$ cat src/rtl/megnetic_freq_sched.sv
// megnetic_freq_sched: gate-window scheduler and per-channel word streamer for the magnetic frequency path
// Ports: clk_100m/log_rst_n clock and async active-low reset; cfg_single/cfg_run start requests;
//        cfg_ch_mask/cfg_interval shadowed per cycle; megnetic_freq packed 5x16 results in;
//        megnetic_freq_en gate out; m_valid/m_ready/m_ch/m_data/m_last word stream;
//        busy/done/cycle_cnt status. All outputs are registered.
module megnetic_freq_sched #(
   parameter int unsigned GATE_CYCLES   = 100000,
   parameter int unsigned SETTLE_CYCLES = 16
) (
   input  logic        clk_100m,
   input  logic        log_rst_n,
   input  logic        cfg_single,
   input  logic        cfg_run,
   input  logic [4:0]  cfg_ch_mask,
   input  logic [31:0] cfg_interval,
   input  logic [79:0] megnetic_freq,
   output logic        megnetic_freq_en,
   output logic        m_valid,
   input  logic        m_ready,
   output logic [2:0]  m_ch,
   output logic [15:0] m_data,
   output logic        m_last,
   output logic        busy,
   output logic        done,
   output logic [15:0] cycle_cnt
);
   typedef enum logic [2:0] {IDLE, GATE, SETTLE, LATCH, SEND, DONE, INTERVAL} state_t;
   state_t      state, state_d;
   logic [31:0] cnt, sh_interval;
   logic [4:0]  sh_mask;
   logic [79:0] snap, bus;
   logic        xfer, load, found, more, m_valid_d, m_last_d;
   logic [2:0]  sel, m_ch_d;
   logic [15:0] m_data_d;
   int          base;

   assign xfer = m_valid & m_ready;

   always_comb begin
      state_d = state;
      case (state)
         IDLE:     state_d = (cfg_single || cfg_run) ? GATE : IDLE;
         GATE:     state_d = (cnt == GATE_CYCLES - 1) ? SETTLE : GATE;
         SETTLE:   state_d = (cnt == SETTLE_CYCLES - 1) ? LATCH : SETTLE;
         LATCH:    state_d = (|sh_mask) ? SEND : DONE;
         SEND:     state_d = (xfer && m_last) ? DONE : SEND;
         DONE:     state_d = cfg_run ? INTERVAL : IDLE;
         INTERVAL: state_d = !cfg_run ? IDLE : (cnt == sh_interval) ? GATE : INTERVAL;
         default:  state_d = IDLE;
      endcase
   end

   // Next word: lowest enabled channel at or above base. In LATCH the snapshot is
   // not yet written, so the first word comes straight from the input bus.
   always_comb begin
      base  = (state == LATCH) ? 0 : int'(m_ch) + 1;
      bus   = (state == LATCH) ? megnetic_freq : snap;
      sel   = '0;
      found = 1'b0;
      more  = 1'b0;
      for (int i = 0; i < 5; i++)
         if (sh_mask[i] && i >= base) begin
            more  = more | found;
            sel   = found ? sel : 3'(i);
            found = 1'b1;
         end
      load      = (state == LATCH && |sh_mask) || (state == SEND && xfer && !m_last);
      m_valid_d = load | (m_valid & ~xfer);
      m_ch_d    = load ? sel : m_ch;
      m_data_d  = load ? bus[{sel, 4'b0000} +: 16] : m_data;
      m_last_d  = load ? !more : m_last;
   end

   always_ff @(posedge clk_100m or negedge log_rst_n)
      if (!log_rst_n) begin
         state            <= IDLE;
         cnt              <= '0;
         sh_mask          <= '0;
         sh_interval      <= '0;
         snap             <= '0;
         megnetic_freq_en <= 1'b0;
         m_valid          <= 1'b0;
         m_ch             <= '0;
         m_data           <= '0;
         m_last           <= 1'b0;
         busy             <= 1'b0;
         done             <= 1'b0;
         cycle_cnt        <= '0;
      end else begin
         state            <= state_d;
         cnt              <= (state_d != state) ? '0 : cnt + 32'd1;
         sh_mask          <= (state_d == GATE && state != GATE) ? cfg_ch_mask : sh_mask;
         sh_interval      <= (state_d == GATE && state != GATE) ? cfg_interval : sh_interval;
         snap             <= (state == LATCH) ? megnetic_freq : snap;
         megnetic_freq_en <= state_d == GATE;
         m_valid          <= m_valid_d;
         m_ch             <= m_ch_d;
         m_data           <= m_data_d;
         m_last           <= m_last_d;
         busy             <= state_d != IDLE;
         done             <= state_d == DONE;
         cycle_cnt        <= cycle_cnt + {15'd0, state_d == DONE};
      end
endmodule

$ cat config.mk
export PLATFORM = ihp-sg13g2
export DESIGN_NAME = megnetic_freq_sched
export DESIGN_NICKNAME = d
export VERILOG_FILES = /design/src/rtl/megnetic_freq_sched.sv
export SDC_FILE = /design/constraint.sdc
export NUM_CORES = 1
export LEC_CHECK = 0
export ABC_AREA = 1
export BUFFER_PORTS_ARGS = -buffer_cell sg13g2_buf_2
export CORE_MARGIN = 30
export CORE_UTILIZATION = 45
export CTS_BUF_LIST = sg13g2_buf_16
export DETAILED_ROUTE_END_ITERATION = 10
export GPL_ROUTABILITY_DRIVEN = 1
export PLACE_DENSITY_LB_ADDON = 0.3
export SKIP_LAST_GASP = 1
export SYNTH_ARGS = -nofsm -noshare
export SYNTH_HDL_FRONTEND = slang
export SYNTH_SLANG_ARGS = --single-unit
$ cat constraint.sdc
create_clock -name clk_100m -period 1.95 [get_ports clk_100m]
set_input_delay 0.195 -clock clk_100m [delete_from_list [all_inputs] [get_ports clk_100m]]
set_output_delay 0.195 -clock clk_100m [all_outputs]
set_load 0.005 [all_outputs]
* Word-level counts from Yosys, hierarchy flattened *
Index checks and enable logic that the tools add are counted.

storage, ports and cells
  memories kept = 0
  register bits after elaboration = 192
  word-level logic and storage cells = 87
  bits in writable memories = 0
  bits in read-only memories = 0
  output and inout bits = 40
  bits in latches = 0

operators by class
  reductions and logical operators = 17
  div/mod/pow operators = 0
  equal/unequal tests = 13
  bitwise gates (word level) = 7
  $lt $le $gt $ge = 5
  multipliers = 0
  add/sub/neg operators = 3
  shift-type cells = 1
  multiplexer cells = 28

operators with widths
  kind                                                                      count
  80-bit 2-to-1 mux                                                         1
  80-bit by 8-bit variable part select with 16-bit output                   1
  32-bit by 1-bit adder with 32-bit output (second input constant)          1
  32-bit by 17-bit equality test with 1-bit output (second input constant)  1
  32-bit equality test                                                      1
  32-bit by 4-bit equality test with 1-bit output (second input constant)   1
  32-bit 2-to-1 mux                                                         1
  3-bit 2-to-1 mux                                                          9
  3-bit case mux with 7 select lines                                        1
  16-bit by 1-bit adder with 16-bit output                                  1
  1-bit 2-to-1 mux                                                          14
  3-bit equality test (second input constant)                               4
  1-bit logical AND                                                         10
  1-bit by 4-bit >= comparator with 1-bit output (first input constant)     2
  2-bit by 4-bit >= comparator with 1-bit output (first input constant)     2
  3-bit by 1-bit equality test with 1-bit output (second input constant)    2
  3-bit by 2-bit equality test with 1-bit output (second input constant)    2
  5-bit OR reduction                                                        1
  3-bit by 1-bit adder with 4-bit output (second input constant)            1
  3-bit by 4-bit >= comparator with 1-bit output (first input constant)     1
  4-bit 2-to-1 mux                                                          1
  1-bit bitwise OR                                                          4
  3-bit logical NOT                                                         1
  3-bit by 1-bit inequality test with 1-bit output (second input constant)  1
  other kinds (7)                                                           10

* Depth between registers and ports, before layout *
Gate-level depths: netlist of the first run.

  word-level depth = 14
  gate-level depth with buffers = 17
  gate-level depth less buffers = 14

* Worst setup path before layout of the first run *
OpenSTA, ideal clock, no wires.

  kind = register to register
  start point = reg state[1]
  end point = reg cycle_cnt[15]
  data required time = 1.831 ns
  path slack = 0.178 ns
  cell stages (with the launch flop) = 14
  data arrival time = 1.653 ns
  period minus slack after synthesis = 1.772 ns
  path buffers = 1
  cells stage by stage = dfrbpq_1 buf_8 nand2_1 nor2_2 nand3_1 nand2_2 nand4_1 nor3_2 nand4_1 nor3_2 nand3_1 nor3_2 nand3_1 nand2_1

between the ends
  word-level cells in the longest chain between the ends = 4
  elaborated cells on any way between the ends = 10
  classes of those cells = add/sub (1); eq/ne (7); mux (1); reduce/logical (1)

ends and longest elaborated chain
  item                                               RTL line  RTL
  start, declared                                    28        state_t state, state_d;
  start signal, assigned                             90        state <= state_d;
  3-bit equality test, or another cell as far along  41        case (state)
  3-bit case mux with 7 select lines *               41
  3-bit equality test *                              102       cycle_cnt <= cycle_cnt + {15'd0, state_d == DONE};
  16-bit by 1-bit adder with 16-bit output *         102
  end signal, assigned                               102
  end, declared                                      25        output logic [15:0] cycle_cnt

Mark *: on every way between the ends. The rest lies on a longest branch, timed or not.
A chain may end at the register's enable or synchronous reset.

* Worst setup path after layout of the first run *
  start point = reg state[0]
  end point = reg cycle_cnt[15]

The elaborated chain is that of the path after synthesis.

==> reports/metrics.cfg, run 1 <==
[layout]
stdcell_area_um2 = 20800
layout-drive-gt1-share_pct = 22.8
fin_nets = 1342
fin_util_pct = 58.4
fillerInstances = 1864
num_antenna_cells = 0
area_growth_pct = 29.0

[sta]
setup_tns_ns = 0
period_share_pct = 93.6
fmax_mhz = 548
slew_viol_final = 0
drv_fanout = 1
worst_slew_pin_slew_ns = 0.283
final_hold_viol_count = 0
rsz0062_at_grt = yes
setup_viol = 0
skew_ns = 0.0130
fin_crit_ns = 1.83
timing.slew.headroom_pct = 88.7

[yosys]
synth_mux_area_share_pct = 9.00
synth_comb_area_leader = simple AND/OR/NAND/NOR gates
synth_area_um2 = 16100
yosys_warnings = 1
yosys.area_share.simple_pct = 17.8
yosysMostFrequentCell = dfrbpq_1
ys.flop_type = dfrbpq_1
synth_largest_area_cell = dfrbpq_1
synth-xor-area-share_pct = 2.79
synth_common_cells = dfrbpq_1, nand2_1, inv_1, mux2_1, nor2_1
ys_seq_elements = 192
synthTopCellsByArea = dfrbpq_1, mux2_1, nand2_1
avgSynthCellArea_um2 = 17.9
synth_cell_type_count = 26
syn-num-nets = 1024
synth_compound_area_share_pct = 6.80
yosysTopAreaCellShare_pct = 58.3
yosysSeqAreaShare_pct = 58.3
netlist_instances = 902

[power]
p_sw_share_pct = 16.4
p_leak_nw = 1080
peakVddDrop_mv = 7.64
combPwrFrac_pct = 5.2
power_density_nw_per_um2 = 550
p_int_mw = 9.58
clockPowerShare_pct = 44.2
switchingPower_mw = 1.87
p_seq_share_pct = 50.6

[clock_network]
cts_made_buffers = 49
hold_buffers = 0
clk_latency_ns = 0.29
clkTransAtPathRegs_ns = 0.02
htree_levels = 5
clock_sinks = 192
cts_buffer_depth = 3
cts_tree = built
cts_root_buf = buf_16

[critical_path]
cp.arrival_ns = 1.99
cp_max_fo = 5
reg2reg_slack_ns = 0.12
critPathLaunch = state[0]
crit_end = cycle_cnt[15]
cp-end-kind = register
path_class = reg -> reg
required_ns = 2.12
cp-start-kind = register
timing.rr.start = state[0]
rr_worst_depth = 13
r2r_end = cycle_cnt[15]

[detailed_routing]
highest_layer = Metal5
drt_iter0_drc = 353
vias_per_cell = 5.94
route.metal3.wl_mm = 17.1
dr_wl_metal4_um = 919
wl_mm = 36.2
wl_metal2_mm = 18.1
firstDrtPassIters = 4
post_drt_wl_per_cell_um = 29.7
drc = 0
ant_nets = 0
num_vias = 7236

[die]
die_h_um = 249
die_w_um = 249
n_tap_cell = 0
start_util_pct = 45.2
io_pins = 162
rows = 50
die_area_um2 = 62200
coreArea_um2 = 35700

[grt]
overflow = 0
grt_pass1_vias = 7476
antenna_found_initial = 0
grt_pass1_wl_mm = 52.8
grt_start_max_net_pins = 17
grt_util_all_layers_pct = 7.52

[place]
dpl_cell_area_um2 = 18300
gp_congestion = 0.546
io_buffer_count = 161
place_hpwl_mm = 28.8

[hold_path]
min_from = m_ready
hp-class = in -> reg

[outcome]
status = complete, but fails checks
violations = fanout limit

[run]
drv_cap = 0

[flip-flops by register name, indices dropped and copies added, names as in the netlist, 3 cells and up]
register	flops
m_data	16
snap	80
cycle_cnt	16
m_ch	3
sh_mask	5
sh_interval	32
state	3
cnt	32
[per-layer routing]
layer	track usage (%)	vias to the layer above
Metal5	0	-
Metal4	0.0628	4
Metal3	12.7	135
Metal2	17.9	3311
Metal1	-	3786
[critical path, cell delays in order, from the launching register on]
cell	delay, ns
dfrbpq_2	0.20
nand2_1	0.07
nor2_2	0.10
nand3_1	0.11
nand2_2	0.06
nand4_1	0.13
nor3_2	0.16
nand4_1	0.20
nor3_2	0.16
nand3_1	0.14
buf_1	0.10
nor3_2	0.14
nand3_1	0.11
nand2_1	0.04
[layout by cell type, fill, tap and decap left out, drive strengths merged, types with 17 or more instances in the layout]
| master | synthesis | routed |
|---|---|---|
| inv | 100 | 100 |
| nand2 | 146 | 146 |
| nand3 | 36 | 36 |
| nor3 | 50 | 50 |
| xnor2 | 17 | 17 |
| mux2 | 80 | 80 |
| nor2 | 72 | 72 |
| buf | 40 | 356 |
| o21ai | 36 | 36 |
| dfrbpq | 192 | 192 |
| a21oi | 51 | 51 |
| a22oi | 26 | 26 |
[power by group through the flow]
stage / registers [mW] / logic [mW] / clock network [mW]
global placement: 5.83 / 0.549 / 0
CTS: 5.79 / 0.570 / 5.10
floorplan: 5.79 / 0.294 / 0
global route: 5.82 / 0.664 / 5.27
finish: 5.79 / 0.595 / 5.06
detailed placement: 5.83 / 0.566 / 0
[cells by family (layout without fill, tap and decap cells)]
logic type | after synthesis | in the layout
AOI/OAI and AO/OA | 115 | 115
xor gates and xnor gates | 31 | 31
and+or+nand+nor | 344 | 344
muxes | 80 | 80
buffers and inverters | 140 | 456
DFF | 192 | 192
[what timing repair did]
item	CTS	global route
setup buffers	0	17
pin swaps	0	21
setup endpoints to repair	3	69
resized for setup	1	26
[stage by stage]
step | cells | hold slack (ns) | total power [mW] | setup WS, ns
finish | 1218 | 0.0647 | 11.5 | 0.124
floorplan | 902 | 0.269 | 6.08 | 0.178
CTS | 1201 | 0.0350 | 11.5 | 0.0242
detailed placement | 1152 | 0.285 | 6.39 | 0.0134
global placement | 1152 | 0.286 | 6.38 | 0.0703
global route | 1218 | 0.0430 | 11.8 | -0.0215
[cell type report]
cell class	instances	area [um2]	share of cell area, %
clock buffers	49	2220	10.7
flip-flops and latches	192	9410	45.2
repair buffers	307	2660	12.8
inverters	100	552	2.65
multi-input cells	570	5960	28.7
[worst min-delay path by stage]
stage               cells after the start               to
CTS                                     2          m_valid
detailed placement                      1     cycle_cnt[3]
floorplan                               1          m_valid
finish                                  2          m_valid
global route                            3  sh_interval[18]
global placement                        1    cycle_cnt[12]
Power figures use the tool's default switching activity.
==> run 2, diff against run 1 <==
- clock period: 1.95 -> 1.9 ns (I/O delays scaled with it)
==> run 2 against run 1 <==
The flow still finishes with violations (fanout limit). Via count increased by 2.0%. Routed wire length up 2.2%. Sequential power up 3%. Critical path type unchanged. Largest cell class unchanged. Highest routed layer unchanged.
==> reports/metrics.cfg, run 2 (same netlist as run 1, synthesis figures left out) <==
[clock_network]
cts_root_buf = buf_16  ; unchanged
cts_made_buffers = 49  ; unchanged
clk_latency_ns = 0.30  ; was 0.29 ns
htree_levels = 5  ; unchanged
cts_buffer_depth = 3  ; unchanged
cts_tree = built  ; unchanged
clkTransAtPathRegs_ns = 0.02  ; about the same
clock_sinks = 192  ; unchanged

[layout]
largest-register = snap  ; unchanged
reg.largest.list = snap (80), cnt (32), sh_interval (32)  ; unchanged
largest_reg_flops = 80  ; unchanged
layout_common_cells = dfrbpq_1, buf_2, nand2_1, buf_1, inv_1  ; was dfrbpq_1, buf_2, nand2_1
layout_commonest_cell = dfrbpq_1  ; unchanged
num_antenna_cells = 0  ; unchanged
layout-drive-gt1-share_pct = 24.1  ; was 22.8%
area_growth_pct = 32.1  ; was 29.0%
stdcell_area_um2 = 21300  ; was 20,800 um2
fin_nets = 1373  ; was 1,342

[grt]
grt_pass1_wl_mm = 54.2  ; was 52.8 mm
grt_pass1_vias = 7702  ; was 7,476
grt_use_metal3_pct = 13.2  ; was 12.7%
antenna_found_initial = 0  ; unchanged
top_usage_layer = Metal2  ; unchanged
overflow = 0  ; unchanged
grt.metal2_usage_pct = 17.9  ; about the same
grt_use_metal4_pct = 0  ; was 0.0628%
grt_util_all_layers_pct = 7.65  ; was 7.52%
grt_start_max_net_pins = 17  ; unchanged

[detailed_routing]
route.metal3.wl_mm = 17.4  ; was 17.1 mm
post_drt_wl_per_cell_um = 29.6  ; was 29.7 um
dr_wl_metal4_um = 710  ; was 919 um
num_vias = 7378  ; was 7,236
drt_iter0_drc = 362  ; was 353
firstDrtPassIters = 5  ; was 4
wl_mm = 37.0  ; was 36.2 mm
drc = 0  ; unchanged
ant_nets = 0  ; unchanged
vias_per_cell = 5.91  ; was 5.94
wl_metal2_mm = 18.9  ; was 18.1 mm

[power]
peakVddDrop_mv = 20.1  ; was 7.64 mV
p_leak_nw = 1060  ; was 1080 nW
finalPower_mw = 11.8  ; was 11.5 mW
power_density_nw_per_um2 = 554  ; was 550 nW/um2

[place]
gp_congestion = 0.538  ; was 0.546
place_hpwl_mm = 29.5  ; was 28.8 mm
io_buffer_count = 161  ; unchanged
dpl_cell_area_um2 = 18600  ; was 18,300 um2
dp_slack_ns = -0.151  ; was 0.0134 ns

[die]
rows = 50  ; unchanged
die_w_um = 249  ; unchanged
die_h_um = 249  ; unchanged
start_util_pct = 45.2  ; unchanged
io_pins = 162  ; unchanged
die_area_um2 = 62200  ; unchanged
n_tap_cell = 0  ; unchanged
coreArea_um2 = 35700  ; unchanged

[sta]
period_share_pct = 97.6  ; was 93.6%
fin_crit_ns = 1.85  ; was 1.83 ns
drv_fanout = 1  ; unchanged
rsz0062_at_grt = yes  ; unchanged
worst_slew_pin_slew_ns = 0.335  ; was 0.283 ns
skew_ns = 0.0146  ; was 0.0130 ns
timing.slew.headroom_pct = 86.7  ; was 88.7%
final_hold_viol_count = 0  ; unchanged
fin_ws_ns = 0.0458  ; was 0.124 ns
fmax_mhz = 539  ; was 548 MHz
slew_viol_final = 0  ; unchanged
setup_viol = 0  ; unchanged

[critical_path]
path_class = reg -> reg  ; unchanged
cp.arrival_ns = 2.01  ; was 1.99 ns
cp-end-kind = register  ; unchanged
reg2reg_slack_ns = 0.05  ; was 0.12 ns
cp_max_fo = 5  ; unchanged
required_ns = 2.05  ; was 2.12 ns
cp-start-kind = register  ; unchanged

[hold_path]
hp-class = in -> reg  ; unchanged

[outcome]
violations = fanout limit  ; unchanged
status = complete, but fails checks  ; unchanged

[run]
drv_cap = 0  ; unchanged

## run 2: critical path: stages (launching register included)
cell and delay, ns:
dfrbpq_2 0.19, buf_8 0.08, xor2_1 0.11, nor4_2 0.17
nand2_2 0.09, nor3_2 0.15, nand2_2 0.08, a21oi_2 0.09
buf_1 0.09, nand2_1 0.09, nor2_2 0.08, and2_2 0.12
nand2_2 0.10, buf_2 0.12, buf_2 0.10, o21ai_1 0.08
## run 2: repair_timing
action	4_1_cts	5_1_grt
hold endpoints to repair	0	6
resized for setup	4	52
setup buffers	0	18
hold buffers	0	6
pin swaps	1	23
endpoints found under the setup margin	37	75
## run 2: metrics by stage
step                hold WS [ns]  cells  TNS (ns)  util (%)
floorplan                  0.264    902         0         -
global placement           0.282   1177    -0.540      52.1
detailed placement         0.285   1177     -4.71      52.1
CTS                       0.0410   1226         0      58.4
global route             0.00757   1249     -1.37      59.7
finish                    0.0699   1249         0      59.7
## run 2: final cells by class
cell class | instances | area [um2]
repair buffers | 338 | 3100
fillers | 1812 | 14400
flip-flops and latches | 192 | 9420
clock buffers | 49 | 2220
multi-input cells | 570 | 6010
inverters | 100 | 552
## run 2: layer usage
metal | up-vias | part of all wire, %
Metal4 | 4 | 1.9
Metal1 | 3854 | -
Metal3 | 133 | 47
Metal5 | - | 0.12
Metal2 | 3387 | 51
## run 2: power breakdown
part	total, mW	internal [mW]	switching [mW]
Sequential	5.94	5.81	0.131
Clock	5.18	3.73	1.45
Combinational	0.672	0.321	0.351
Total	11.8	9.87	1.93
## run 2: final timing paths
| kind | startpoint | end | depth (start not counted) |
|---|---|---|---|
| hold reg to reg | cycle_cnt[12] | cycle_cnt[12] | 1 |
| min in group asynchronous | log_rst_n | m_data[8] | 1 |
| setup / recovery | cnt[0] | sh_interval[14] | 15 |
| hold / removal | cfg_interval[29] | sh_interval[29] | 3 |
| max in group asynchronous | log_rst_n | sh_interval[25] | 4 |
| setup reg to reg | cnt[0] | sh_interval[14] | 15 |
==> run 3, diff against run 2 <==
- clock period: 1.9 -> 2 ns (I/O delays scaled with it)
==> run 3 against run 2 <==
The flow still finishes with violations (fanout limit). Clock power down 5.0%. Worst setup slack better by 0.014 ns. Cell area down 3.4%. Critical path type unchanged. Highest routed layer is now Metal4.
==> reports/metrics.cfg, run 3 (same netlist as run 1, synthesis figures left out) <==
[outcome]
status = complete, but fails checks  ; unchanged
violations = fanout limit  ; unchanged

[detailed_routing]
wl_mm = 35.6  ; was 37.0 mm
wl_metal2_mm = 17.7  ; was 18.9 mm
drt_iter0_drc = 307  ; was 362
num_vias = 7117  ; was 7,378
vias_per_cell = 5.96  ; was 5.91
firstDrtPassIters = 4  ; was 5
dr_wl_metal4_mm = 1.03  ; was 710 um
drc = 0  ; unchanged
ant_nets = 0  ; unchanged
post_drt_wl_per_cell_um = 29.8  ; was 29.6 um
route.metal3.wl_mm = 16.8  ; was 17.4 mm

[power]
power_density_nw_per_um2 = 541  ; was 554 nW/um2
p_leak_nw = 1090  ; was 1060 nW
peakVddDrop_mv = 11.3  ; was 20.1 mV
finalPower_mw = 11.1  ; was 11.8 mW

[sta]
setup_tns_ns = 0  ; unchanged
rsz0062_at_grt = yes  ; unchanged
timing.slew.headroom_pct = 83.8  ; was 86.7%
drv_fanout = 1  ; unchanged
slew_viol_final = 0  ; unchanged
final_hold_viol_count = 0  ; unchanged
fin_crit_ns = 1.94  ; was 1.85 ns
period_share_pct = 97.0  ; was 97.6%
worst_slew_pin_slew_ns = 0.407  ; was 0.335 ns
skew_ns = 0.0102  ; was 0.0146 ns
fmax_mhz = 515  ; was 539 MHz
setup_viol = 0  ; unchanged

[grt]
overflow = 0  ; unchanged
grt_pass1_wl_mm = 53.0  ; was 54.2 mm
grt_util_all_layers_pct = 7.49  ; was 7.65%
grt_pass1_vias = 7520  ; was 7,702
grt_start_max_net_pins = 17  ; unchanged
antenna_found_initial = 0  ; unchanged

[die]
io_pins = 162  ; unchanged
die_h_um = 249  ; unchanged
coreArea_um2 = 35700  ; unchanged
start_util_pct = 45.2  ; unchanged
n_tap_cell = 0  ; unchanged
die_w_um = 249  ; unchanged
rows = 50  ; unchanged
die_area_um2 = 62200  ; unchanged

[critical_path]
path_class = reg -> reg  ; unchanged
cp_cell_sequence = nand2_2 > nor3_2 > inv_1 > nor3_2 > nand4_1 > a21oi_1 > nor2b_2 > nand2_2 > nand2_1 > nand3_1 > buf_4 > buf_1 > buf_4 > nor3_1  ; was buf_8 > xor2_1 > nor4_2 > nand2_2 > nor3_2 > nand2_2 > a21oi_2 > buf_1 > nand2_1 > nor2_2 > and2_2 > nand2_2 > buf_2 > buf_2 > o21ai_1
required_ns = 2.15  ; was 2.05 ns
max_stage_delay_ns = 0.22  ; was 0.19 ns
cp.arrival_ns = 2.09  ; was 2.01 ns
cp-end-kind = register  ; unchanged
cp_slowest_cell = nand4_1  ; was dfrbpq_2
cp-start-kind = register  ; unchanged
cp_max_fo = 8  ; was 5

[clock_network]
htree_levels = 5  ; unchanged
cts_made_buffers = 49  ; unchanged
clkTransAtPathRegs_ns = 0.02  ; about the same
cts_root_buf = buf_16  ; unchanged
clk_latency_ns = 0.29  ; was 0.30 ns
clock_sinks = 192  ; unchanged
cts_buffer_depth = 3  ; unchanged
cts_tree = built  ; unchanged

[run]
drv_cap = 0  ; unchanged

[layout]
multi_input_area_um2 = 5940  ; was 6010 um2
layout_common_cells = dfrbpq_1, buf_2, nand2_1  ; was dfrbpq_1, buf_2, nand2_1, buf_1, inv_1
largest-register = snap  ; unchanged
fillerInstances = 1873  ; was 1,812
regArea_um2 = 9410  ; was 9420 um2
num_antenna_cells = 0  ; unchanged
layout_commonest_cell = dfrbpq_1  ; unchanged
area_growth_pct = 27.6  ; was 32.1%
fin_nets = 1318  ; was 1,373
reg.largest.list = snap (80), cnt (32), sh_interval (32)  ; unchanged
layout-drive-gt1-share_pct = 22.4  ; was 24.1%
largest_reg_flops = 80  ; unchanged

[place]
io_buffer_count = 161  ; unchanged
gp_congestion = 0.547  ; was 0.538
place_hpwl_mm = 28.3  ; was 29.5 mm

[hold_path]
hp-class = in -> reg  ; unchanged

[run 3: changes by cell type in the layout (fill, tap and decap cells not counted), moves of 3 or more]
cell and change:
dlygate4sd3_1 -6, nand2_2 -3, buf_1 -33, buf_2 -5, nand2_1 +3, nor2_2 -9, nor2_1 +9, buf_8 -8
[run 3: path summary, 6_finish.rpt]
path	startpoint	end	slack (ns)	cells after the start
setup reg to reg	cnt[1]	cnt[25]	0.06	14
min in group asynchronous	log_rst_n	m_data[5]	0.30	2
hold / removal	m_ready	m_valid	0.07	2
setup / recovery	cnt[1]	cnt[25]	0.06	14
max in group asynchronous	log_rst_n	sh_interval[17]	1.14	4
hold reg to reg	cnt[0]	cnt[0]	0.28	1
[run 3: per-layer routing]
layer   vias to the layer above  global-route usage, %  part of all wire (%)
Metal1                     3738                      -                     -
Metal2                     3242                   17.8                    50
Metal3                      137                   12.7                    47
Metal4                        0                      0                   2.9
Metal5                        -                      0                     0
[run 3: where the power goes]
| group | switching, mW | total (mW) | internal [mW] |
|---|---|---|---|
| Sequential | 0.126 | 5.65 | 5.52 |
| Clock | 1.37 | 4.92 | 3.55 |
| Combinational | 0.305 | 0.559 | 0.255 |
[run 3: what timing repair did]
action | CTS | global route
endpoints found under the setup margin | 38 | 62
resized for setup | 5 | 30
hold endpoints to repair | 0 | 0
pin swaps | 1 | 11
hold buffers | 0 | 0
setup buffers | 0 | 8
[run 3: final cells by class]
cell class              count  share of cell area [%]
multi-input cells         570                    28.9
inverters                 100                    2.67
repair buffers            283                    11.9
flip-flops and latches    192                    45.7
clock buffers              49                    10.8
[run 3: metrics by stage]
stage / utilization [%] / setup WS (ns) / std cells / cell area [um2] / hold WS (ns)
finish: 57.7 / 0.0595 / 1194 / 20600 / 0.0672
global route: 57.7 / -0.0692 / 1194 / 20600 / 0.0567
CTS: 57.2 / 0.00258 / 1186 / 20400 / 0.0474
floorplan: - / 0.228 / 902 / 16100 / 0.274
global placement: 50.9 / -0.0595 / 1136 / 18200 / 0.290
detailed placement: 50.9 / -0.144 / 1137 / 18200 / 0.286
[run 3: worst max-delay path, delay by kind of cell (launching register included)]
family,cells,cell delay (ns)
buffers and inverters,4,0.43
DFF,1,0.20
and+or+nand+nor,9,1.05
AOI/OAI and AO/OA,1,0.12
